===== src/rtl/param_reg_file_pkg.sv =====
// Shared types and helpers for the parametrised register file.
// Holds the clear-engine state encoding and a fallback ceil-log2 helper.
package param_reg_file_pkg;

  typedef enum logic {
    IDLE  = 1'b0,
    SWEEP = 1'b1
  } rf_state_t;

  // Fallback for tools without $clog2; elaboration-time use only.
  function automatic int clog2(input int value);
    int result;
    result = 0;
    for (int i = 0; i < 31; i++) begin
      if ((1 << i) < value) result = i + 1;
    end
    return result;
  endfunction

endpackage


===== src/rtl/param_reg_file_sweep_ctrl.sv =====
// Clear-sweep controller: walks the entry index from 0 to DEPTH-1, one
// entry per cycle, after a CLR request is accepted in IDLE.
module param_reg_file_sweep_ctrl
  import param_reg_file_pkg::*;
#(
  parameter  int DEPTH  = 4,
  localparam int ADDR_W = $clog2(DEPTH)
) (
  input  logic              clk,
  input  logic              rst,
  input  logic              clr_req_i,
  output logic              busy_o,
  output logic              clr_en_o,
  output logic [ADDR_W-1:0] clr_idx_o
);

  // Terminal count is explicit so non-power-of-2 depths stop correctly.
  localparam logic [ADDR_W-1:0] LAST_IDX = ADDR_W'(DEPTH - 1);

  rf_state_t         state_q, state_d;
  logic [ADDR_W-1:0] idx_q, idx_d;

  // NOTE: state registers use non-blocking assignments so every flop samples pre-edge values.
  always_ff @(posedge clk) begin
    if (rst) begin
      state_q <= IDLE;
      idx_q   <= '0;
    end else begin
      state_q <= state_d;
      idx_q   <= idx_d;
    end
  end

  // NOTE: defaults first so every path assigns every output and no latch is inferred.
  always_comb begin
    state_d = state_q;
    idx_d   = idx_q;
    unique case (state_q)
      IDLE: begin
        if (clr_req_i) begin
          state_d = SWEEP;
          idx_d   = '0;
        end
      end
      SWEEP: begin
        if (idx_q == LAST_IDX) begin
          state_d = IDLE;
          idx_d   = '0;
        end else begin
          idx_d = idx_q + 1'b1;
        end
      end
      default: begin
        state_d = IDLE;
        idx_d   = '0;
      end
    endcase
  end

  assign busy_o    = (state_q == SWEEP);
  assign clr_en_o  = (state_q == SWEEP);
  assign clr_idx_o = idx_q;

endmodule


===== src/rtl/param_reg_file.sv =====
// WIDTH x DEPTH register file with independent write/read ports, registered
// reads with a valid strobe, per-entry valid bits and a sequential clear.
module param_reg_file
  import param_reg_file_pkg::*;
#(
  parameter  int WIDTH  = 4,
  parameter  int DEPTH  = 4,
  localparam int ADDR_W = $clog2(DEPTH)
) (
  input  logic              CLK,
  input  logic              RST,
  input  logic              WE,
  input  logic [ADDR_W-1:0] WA,
  input  logic [WIDTH-1:0]  Din,
  input  logic              RE,
  input  logic [ADDR_W-1:0] RA,
  output logic [WIDTH-1:0]  Dout,
  output logic              RVALID,
  output logic              RHIT,
  input  logic              CLR,
  output logic              BUSY
);

  localparam logic [ADDR_W:0] DEPTH_L = (ADDR_W + 1)'(DEPTH);

  logic [WIDTH-1:0]  mem_q [DEPTH];
  logic [DEPTH-1:0]  vld_q;
  logic [WIDTH-1:0]  dout_q, dout_d;
  logic              rhit_q, rhit_d;
  logic              rvalid_q, rvalid_d;
  logic              busy;
  logic              clr_en;
  logic [ADDR_W-1:0] clr_idx;
  logic              accept, wa_ok, ra_ok, wr_en, rd_en;

  param_reg_file_sweep_ctrl #(
    .DEPTH (DEPTH)
  ) u_sweep_ctrl (
    .clk       (CLK),
    .rst       (RST),
    .clr_req_i (CLR),
    .busy_o    (busy),
    .clr_en_o  (clr_en),
    .clr_idx_o (clr_idx)
  );

  // CLR wins over a same-cycle access; nothing is accepted mid-sweep.
  assign accept = !busy && !CLR;
  assign wa_ok  = ({1'b0, WA} < DEPTH_L);
  assign ra_ok  = ({1'b0, RA} < DEPTH_L);
  assign wr_en  = accept && WE && wa_ok;
  assign rd_en  = accept && RE;

  always_comb begin
    dout_d   = dout_q;
    rhit_d   = rhit_q;
    rvalid_d = 1'b0;
    if (rd_en) begin
      rvalid_d = 1'b1;
      if (!ra_ok) begin
        dout_d = '0;
        rhit_d = 1'b0;
      end else if (wr_en && (WA == RA)) begin
        dout_d = Din;
        rhit_d = 1'b1;
      end else begin
        dout_d = mem_q[RA];
        rhit_d = vld_q[RA];
      end
    end
  end

  // NOTE: the array is reset explicitly because reads of never-written entries must return 0.
  always_ff @(posedge CLK) begin
    if (RST) begin
      for (int i = 0; i < DEPTH; i++) mem_q[i] <= '0;
      vld_q <= '0;
    end else if (clr_en) begin
      mem_q[clr_idx] <= '0;
      vld_q[clr_idx] <= 1'b0;
    end else if (wr_en) begin
      mem_q[WA] <= Din;
      vld_q[WA] <= 1'b1;
    end
  end

  always_ff @(posedge CLK) begin
    if (RST) begin
      dout_q   <= '0;
      rhit_q   <= 1'b0;
      rvalid_q <= 1'b0;
    end else begin
      dout_q   <= dout_d;
      rhit_q   <= rhit_d;
      rvalid_q <= rvalid_d;
    end
  end

  assign Dout   = dout_q;
  assign RHIT   = rhit_q;
  assign RVALID = rvalid_q;
  assign BUSY   = busy;

endmodule


===== config.mk =====
export PLATFORM = ihp-sg13g2
export DESIGN_NAME = param_reg_file
export DESIGN_NICKNAME = d
export VERILOG_FILES = /design/src/rtl/param_reg_file_pkg.sv /design/src/rtl/param_reg_file_sweep_ctrl.sv /design/src/rtl/param_reg_file.sv
export SDC_FILE = /design/constraint.sdc
export NUM_CORES = 1
export LEC_CHECK = 0
export BUFFER_PORTS_ARGS = -buffer_cell sg13g2_buf_2
export CAP_MARGIN = 20
export CORE_MARGIN = 20
export CORE_UTILIZATION = 55
export CTS_CLUSTER_DIAMETER = 80
export DETAILED_ROUTE_END_ITERATION = 8
export GPL_TIMING_DRIVEN = 1
export PLACE_DENSITY_LB_ADDON = 0.15
export SLEW_MARGIN = 10
export SYNTH_ARGS = -nofsm -noshare
export SYNTH_HDL_FRONTEND = slang
export SYNTH_SLANG_ARGS = --single-unit

===== constraint.sdc =====
create_clock -name CLK -period 2.16 [get_ports CLK]
set_input_delay 0 -clock CLK [delete_from_list [all_inputs] [get_ports CLK]]
set_output_delay 0 -clock CLK [all_outputs]
set_load 0.05 [all_outputs]

==> metrics, run 1 <==
setup bufs post-CTS 0; top cells by count, synth 29 x dfrbpq_1, 12 x mux2_1, 12 x nor2b_1; Slew headroom 83.8%; critical path arrival 1.57 ns; ant diodes 0; Die Footprint 0.0126 mm²; final setup TNS 0 ns; largest cells by area after synthesis dfrbpq_1 49%, mux2_1 7.6%, mux4_1 6.6%; critical path class reg2reg; H-tree Lvls 3; Finished Core Util 68.9%; Clock Path Buffers 2; final worst-path cycle share 68.2%; routability congestion estimate 0.454; DRC 0; Clock Tree Root buf_4; vias in the first global route 1331; run status complete, no violations; # setup viols final 0; Syn Inst Count 152; syn_area_per_cell 18.9 µm²; Hold Crit Class in2reg; Worst setup EP type flop; PwrDens 342 mW/mm²; latest clock arrival within the worst-skew pair 0.22 ns; Worst-Margin Slew 0.407 ns; gr ovfl total 0; final wirelength 5.01 mm; startpoint types flop; initial antenna violation count 0; DRT Pass-1 Iters 4; RSZ-0062 raised after global routing false; most common cell in the netlist dfrbpq_1; IO Count 20; Pins Over Slew Limit 0; total core area 0.00490 mm²; largest net degree at the start of global routing 9; chip height 112 µm; Ys Warns 1; n_taps 0; Max Cap Viol 0; maximum VDD drop 4450 µV; vias per cell 5.80; Final Hold Viols 0; initial core utilization 58.7%; TritonCTS clock tree built; routed length per instance 23.6 µm; max-fanout violation count 0; share of cells above drive strength 1 17.0%; Rows 18; worst-path fanout max 8; HPWL Detailed 3.89 mm; cell taking the most area after synthesis dfrbpq_1; required time worst endpoint 2.25 ns; CTS sink cnt 29; Tot GR Track Use 6.16%; Post-synth top flop dfrbpq_1; Fmax 679 MHz; Design Power 1.16 mW; Synth Register Bits 29; min Tclk post-route 1.47 ns; Synth top area share 49.4%; die width 112 µm; Final nets 224; Reg clk slew, reported paths 0.04 ns; Max Clock Skew 0.00301 ns; detailed-route via count 1229; buffers added on ports 19; leakage 109 nW; TritonCTS Buffers 9; Area growth, synth to finish 17.5%; post-synthesis cell area 0.00287 mm²; Distinct cells, synth 29; sequential fraction of the synthesis area 49.4%; Routed Antenna Nets 0; first-pass GRT wire length 8.22 mm; Iter 0 DRT Violations 76
-- report_power, final --
part / switching [mW] / internal, mW / total [mW]
Combinational: 0.0682 / 0.0516 / 0.120
Sequential: 0.00595 / 0.746 / 0.751
Clock: 0.129 / 0.156 / 0.285
Total: 0.203 / 0.953 / 1.16
-- placed cells by master (no fill, tap or decap) --
| master | Yosys | final |
|---|---|---|
| a21o_1 | 2 | 2 |
| a21oi_1 | 4 | 4 |
| a21oi_2 | 1 | 1 |
| a221oi_1 | 5 | 5 |
| a22oi_1 | 2 | 2 |
| and2_1 | 8 | 8 |
| and2_2 | 1 | 1 |
| buf_1 | 4 | 8 |
| buf_2 | 2 | 19 |
| buf_4 | 0 | 9 |
| dfrbpq_1 | 29 | 29 |
| dlygate4sd3_1 | 0 | 1 |
| inv_1 | 2 | 5 |
| mux2_1 | 12 | 12 |
| mux4_1 | 5 | 5 |
| nand2_1 | 7 | 7 |
| nand2b_1 | 9 | 9 |
| nand2b_2 | 1 | 1 |
| nand3_1 | 2 | 2 |
| nor2_1 | 11 | 11 |
| nor2_2 | 2 | 2 |
| nor2b_1 | 12 | 12 |
| nor2b_2 | 1 | 1 |
| nor3_1 | 11 | 11 |
| nor4_2 | 2 | 2 |
| o21ai_1 | 9 | 9 |
| or2_1 | 1 | 1 |
| or3_1 | 1 | 1 |
| tiehi | 1 | 29 |
| xor2_1 | 3 | 3 |
-- cells by family after synthesis --
family,Yosys count,synth area share [%]
other,1,0.253
flip-flops,29,49.4
buffers and inverters,10,3.66
multiplexers,17,14.2
AND/OR/NAND/NOR,69,22.2
XOR/XNOR,3,1.52
AO/OA/AOI/OAI,23,8.77
-- worst paths after layout --
kind / cells past startpoint / from / endpoint / slack (ns)
min: 3 / WA[0] / vld_q[3] / 0.02
max reg2reg: 7 / u_sweep_ctrl.busy_o / Dout[2] / 0.69
min reg2reg: 2 / vld_q[1] / vld_q[1] / 0.30
max: 7 / u_sweep_ctrl.busy_o / Dout[2] / 0.69
-- layout make-up --
cell class | instances | area (µm²)
Timing Repair Buffer | 28 | 247
Multi-Input combinational cell | 112 | 1340
Clock inverter | 3 | 16.3
Sequential cell | 29 | 1420
Tie cell | 29 | 210
Fill cell | 242 | 1520
Clock buffer | 9 | 131
Inverter | 2 | 10.9
-- per-layer routing --
metal | wire length, µm | up-vias | track usage [%]
Metal4 | 162 | 0 | 0.233
Metal3 | 2140 | 28 | 8.74
Metal1 | - | 651 | -
Metal2 | 2710 | 550 | 16.8
Metal5 | 0 | - | 0
-- metrics by stage --
stage	area (µm²)	cells	hold WS (ns)	worst slack, ns
floorplan	3080	180	0.0988	0.920
global placement	3210	199	0.171	0.841
detailed placement	3210	199	0.173	0.768
CTS	3380	212	0.0136	0.731
global route	3380	212	0.0331	0.616
finish	3380	212	0.0165	0.688
-- registers in the layout, summed over array words and instances (netlist names) --
| register | count |
|---|---|
| vld_q | 4 |
| mem_q | 16 |
| RVALID | 1 |
| RHIT | 1 |
| Dout | 4 |
| u_sweep_ctrl.clr_idx_o | 2 |
| u_sweep_ctrl.busy_o | 1 |
-- critical path, stage by stage, from the launching register on --
cell and delay [ns]:
dfrbpq_1 0.20, buf_1 0.18, nor2_1 0.08, a22oi_1 0.31, xor2_1 0.20, nor2_2 0.08
a221oi_1 0.21, nor3_1 0.08
-- what timing repair did --
action	in CTS	in global routing
hold buffers	1	0
setup endpoints to repair	0	0
hold endpoints to repair	2	0
resized for setup	0	0
(Power assumes the default switching activity.)
==> run 2: changes to the inputs <==
==> constraint.sdc (replaced) <==
create_clock -name CLK -period 1.45 [get_ports CLK]
set_input_delay 0 -clock CLK [delete_from_list [all_inputs] [get_ports CLK]]
set_output_delay 0 -clock CLK [all_outputs]
set_load 0.05 [all_outputs]
==> run 2 against run 1 <==
Wire length rose by 1.2%. Final area rose by 0.48%. Largest power group unchanged. Clock power rose by 48%. Combinational power rose by 47%. Sequential power rose by 49%. Critical path depth fell by 2. Die area did not move. Highest routed layer is now Metal5. Setup slack got worse by 0.60 ns. First-iteration DRC count fell by 9.2%.
==> metrics, run 2 (synthesis results as in run 1) <==
final worst-path cycle share 93.9%; setup bufs post-CTS 0; max-fanout violation count 0; Cells after DPL 199; critical path class reg2reg; HPWL Detailed 3.80 mm; Pins Over Slew Limit 0; RSZ-0062 raised after global routing false; Clock Tree Root buf_4; most frequent cells in the layout 29 x dfrbpq_1, 29 x tiehi, 19 x buf_2; vias in the first global route 1317; PwrDens 507 mW/mm²; initial core utilization 58.7%; total core area 0.00490 mm²; Min-Delay Path Depth 3; reg-to-reg setup timing slack 0.09 ns; TritonCTS clock tree built; chip height 112 µm; Hold Startpoint WA[1]; IO Count 20; Iter 0 DRT Violations 69; Reg clk slew, reported paths 0.04 ns; latest clock arrival within the worst-skew pair 0.22 ns; max reg flops 16; Cell Count, Final, Fillers Out 213; Area growth, synth to finish 18.1%; Hold Path Sink vld_q[2]; CTS sink cnt 29; Slew headroom 85.7%; DRC 0; gr ovfl total 0; Routed Antenna Nets 0; leakage 111 nW; Seq. cell area 0.00142 mm²; share of cells above drive strength 1 16.9%; Metal4 WL 145 µm; setup ws final 0.0886 ns; worst-path fanout max 6; H-tree Lvls 3; routed length per instance 23.8 µm; worst reg2reg endpoint vld_q[3]; reg2reg start u_sweep_ctrl.busy_o; buffers added on ports 19; Worst setup EP type flop; largest net degree at the start of global routing 9; Hold Crit Class in2reg; die width 112 µm; maximum VDD drop 3500 µV; Filler cells 233; Worst-Margin Slew 0.358 ns; WL Metal2 2.95 mm; detailed-route via count 1260; Clock Path Buffers 2; Place WS 0.120 ns; final wirelength 5.07 mm; Final Hold Viols 0; run status complete, no violations; Max Clock Skew 0.00484 ns; Top reg by flops mem_q; min Tclk post-route 1.36 ns; n_taps 0; TritonCTS Buffers 9; Fmax 735 MHz; first-pass GRT wire length 8.06 mm; Max Cap Viol 0; Metal3 wire length 1.97 mm; DRT Pass-1 Iters 4; Final nets 225; critical path arrival 1.45 ns; Die Footprint 0.0126 mm²; Design Power 1.72 mW; Rows 18; startpoint types flop; ant diodes 0; final setup TNS 0 ns; Tot GR Track Use 6.02%; required time worst endpoint 1.54 ns; vias per cell 5.92; # setup viols final 0; area occupied by multi-input gates 0.00134 mm²; routability congestion estimate 0.454; R2R cell count 5; initial antenna violation count 0
## run 2: cell types whose count changed in the layout (fill, tap and decap cells not counted)
cell	change
dlygate4sd3_1	+1
## run 2: timing repair
item	CTS	global route
hold endpoints to repair	1	0
hold buffers	2	0
endpoints found under the setup margin	0	1
resized for setup	0	0
## run 2: area by class of cell
class                   count  area share (%)
repair buffers             29            7.75
tie cells                  29            6.20
clock inverters             3           0.481
flip-flops and latches     29            41.9
clock buffers               9            3.85
multi-input cells         112            39.5
inverters                   2           0.321
## run 2: where the power goes
group / total, mW / internal [mW] / switching, mW
Clock: 0.423 / 0.232 / 0.190
Sequential: 1.12 / 1.11 / 0.00951
Combinational: 0.176 / 0.0772 / 0.0990
Total: 1.72 / 1.42 / 0.299
## run 2: worst max-delay path, stage by stage, from the launching register on
cell,delay (ns)
dfrbpq_1,0.21
buf_1,0.13
nor4_2,0.27
nand3_1,0.15
dlygate4sd3_1,0.42
o21ai_1,0.04
## run 2: through the flow
stage / utilization, % / instance area [µm²] / hold slack [ns]
5_1_grt: 69.3 / 3390 / 0.0300
2_1_floorplan: - / 3080 / 0.0988
4_1_cts: 69.3 / 3390 / 0.0200
6_report: 69.3 / 3390 / 0.0316
3_5_place_dp: 65.6 / 3210 / 0.218
3_3_place_gp: 65.6 / 3210 / 0.213
## run 2: layer usage
metal   share of wire [%]  global-route usage (%)  up-vias
Metal2                 58                    16.9      579
Metal3                 39                    8.19       24
Metal5               0.26                       0        -
Metal4                2.9                   0.194        2
Metal1                  -                       -      655
## run 2: how the worst max path moves through the flow
stage | startpoint | end | slack (ns)
after floorplan | u_sweep_ctrl.busy_o | mem_q[2][3] | 0.21
after global placement | u_sweep_ctrl.busy_o | Dout[3] | 0.21
after detailed placement | u_sweep_ctrl.busy_o | Dout[3] | 0.12
after CTS | u_sweep_ctrl.busy_o | Dout[3] | 0.11
after global routing | u_sweep_ctrl.busy_o | vld_q[3] | 0.0006
final | u_sweep_ctrl.busy_o | vld_q[3] | 0.09
==> run 3: changes to the inputs <==
==> constraint.sdc (replaced) <==
create_clock -name CLK -period 1.5 [get_ports CLK]
set_input_delay 0 -clock CLK [delete_from_list [all_inputs] [get_ports CLK]]
set_output_delay 0 -clock CLK [all_outputs]
set_load 0.05 [all_outputs]
==> run 3 against run 2 <==
Clock power fell by 1%. Die area unchanged. Wire length grew 0.16%. Register-to-register slack improved by 0.10 ns. Global-route usage about the same. Sequential share of layout area down 0.22 points. Flip-flop and latch count is the same. First-iteration DRC count increased by 16%. Setup slack improved by 0.075 ns. Largest cell class unchanged.
==> metrics, run 3 (synthesis results as in run 1) <==
run status complete, no violations; Pins Over Slew Limit 0; ant diodes 0; total core area 0.00490 mm²; largest net degree at the start of global routing 9; latest clock arrival within the worst-skew pair 0.22 ns; crit path buf inv count 4; Sw Ratio 17.8%; clock power share 24.9%; first-pass GRT wire length 8.15 mm; Max Clock Skew 0.00651 ns; most frequent cells in the layout 29 x dfrbpq_1, 29 x tiehi, 20 x buf_2; Worst setup EP type flop; Crit. path cell count 7; # setup viols final 0; RSZ-0062 raised after global routing false; Clock Path Buffers 2; Top reg by flops mem_q; Min-Delay Path Depth 3; final wirelength 5.08 mm; Placed Area 0.00322 mm²; min Tclk post-route 1.34 ns; routability congestion estimate 0.455; initial antenna violation count 0; max reg flops 16; worst-path fanout max 8; buffers added on ports 19; PwrDens 490 mW/mm²; Iter 0 DRT Violations 80; Filler cells 242; gr ovfl total 0; CP max stage delay 0.40 ns; chip height 112 µm; HPWL Detailed 3.94 mm; Clock Tree Root buf_4; startpoint types input pin; Pint 1.37 mW; CTS sink cnt 29; IO Count 20; critical path arrival 1.43 ns; area occupied by multi-input gates 0.00134 mm²; Worst path most repeated cell dlygate4sd3_1; DRT Pass-1 Iters 4; TritonCTS clock tree built; Tot GR Track Use 6.01%; die width 112 µm; Place WS 0.229 ns; CP startpoint RST; Final nets 226; TritonCTS Buffers 9; R2R cell count 5; Psw 298 µW; Fmax 749 MHz; max-fanout violation count 0; Resized Gates After CTS 0; routed length per instance 23.7 µm; vias in the first global route 1319; Hold Crit Class in2reg; crit-path cells dlygate4sd3_1 -> buf_2 -> buf_1 -> nor4_2 -> nand3_1 -> dlygate4sd3_1 -> o21ai_1; Seq. cell area 0.00142 mm²; Slew headroom 84.1%; reg2reg start u_sweep_ctrl.busy_o; Rows 18; n_taps 0; maximum VDD drop 3830 µV; Reg clk slew, reported paths 0.04 ns; worst hold slack 0.0299 ns; initial core utilization 58.7%; Final Hold Viols 0; Routed Antenna Nets 0; leakage 108 nW; Hold Startpoint WA[1]; DRC 0; Die Footprint 0.0126 mm²; Area growth, synth to finish 18.7%; final worst-path cycle share 89.1%; vias per cell 5.81; Max Cap Viol 0; final setup TNS 0 ns; slowest CP cell dlygate4sd3_1; final instance area 0.00341 mm²; required time worst endpoint 1.60 ns; share of cells above drive strength 1 17.3%; H-tree Lvls 3; crit-path leading delay family buffers and inverters; critical path class in2reg; detailed-route via count 1243; setup ws final 0.164 ns; Sequential Power Share 64.8%; Comb power frac 10.3%; Worst-Margin Slew 0.398 ns
-- run 3: cell count changes in the layout (fill, tap and decap cells not counted), sizes merged --
cell / change
dlygate4sd3: +1
-- run 3: path summary, 6_finish.rpt --
kind	to	slack (ns)
worst min register to register	vld_q[3]	0.31
worst max register to register	vld_q[3]	0.19
worst min-delay path	vld_q[2]	0.03
worst max-delay path	vld_q[3]	0.16
-- run 3: worst min-delay path, delay by kind of cell --
family	cells	cell delay, ns
buffers and inverters	1	0.09
AOI/OAI and AO/OA	1	0.09
and+or+nand+nor	1	0.04
-- run 3: repair_timing --
action	in CTS	in global routing
setup buffers	0	0
hold buffers	3	0
hold endpoints to repair	3	0
-- run 3: through the flow --
stage / total power, mW / utilization, % / std cells
4_1_cts: 1.68 / 69.6 / 214
2_1_floorplan: 1.22 / - / 180
3_5_place_dp: 1.26 / 65.6 / 199
3_3_place_gp: 1.26 / 65.6 / 199
5_1_grt: 1.73 / 69.6 / 214
6_report: 1.67 / 69.6 / 214
-- run 3: layer usage --
layer | share of wire, % | GRT usage [%] | wire length [µm]
Metal5 | 0 | 0 | 0
Metal2 | 57 | 16.6 | 2910
Metal3 | 40 | 8.37 | 2040
Metal4 | 2.6 | 0.194 | 130
-- run 3: power groups by stage --
stage	Clock, mW	Sequential, mW	Combinational (mW)
after detailed placement	0	1.09	0.165
after floorplan	0	1.11	0.113
final	0.417	1.08	0.173
after global routing	0.456	1.08	0.186
after CTS	0.423	1.08	0.170
after global placement	0	1.09	0.163
-- run 3: final cells by class --
cell class | instances | share of cell area (%)
clock inverter | 3 | 0.479
tie | 29 | 6.17
clock buffer | 9 | 3.83
timing repair buffer | 30 | 8.24
multi-input combinational | 112 | 39.3
sequential | 29 | 41.6
inverter | 2 | 0.319
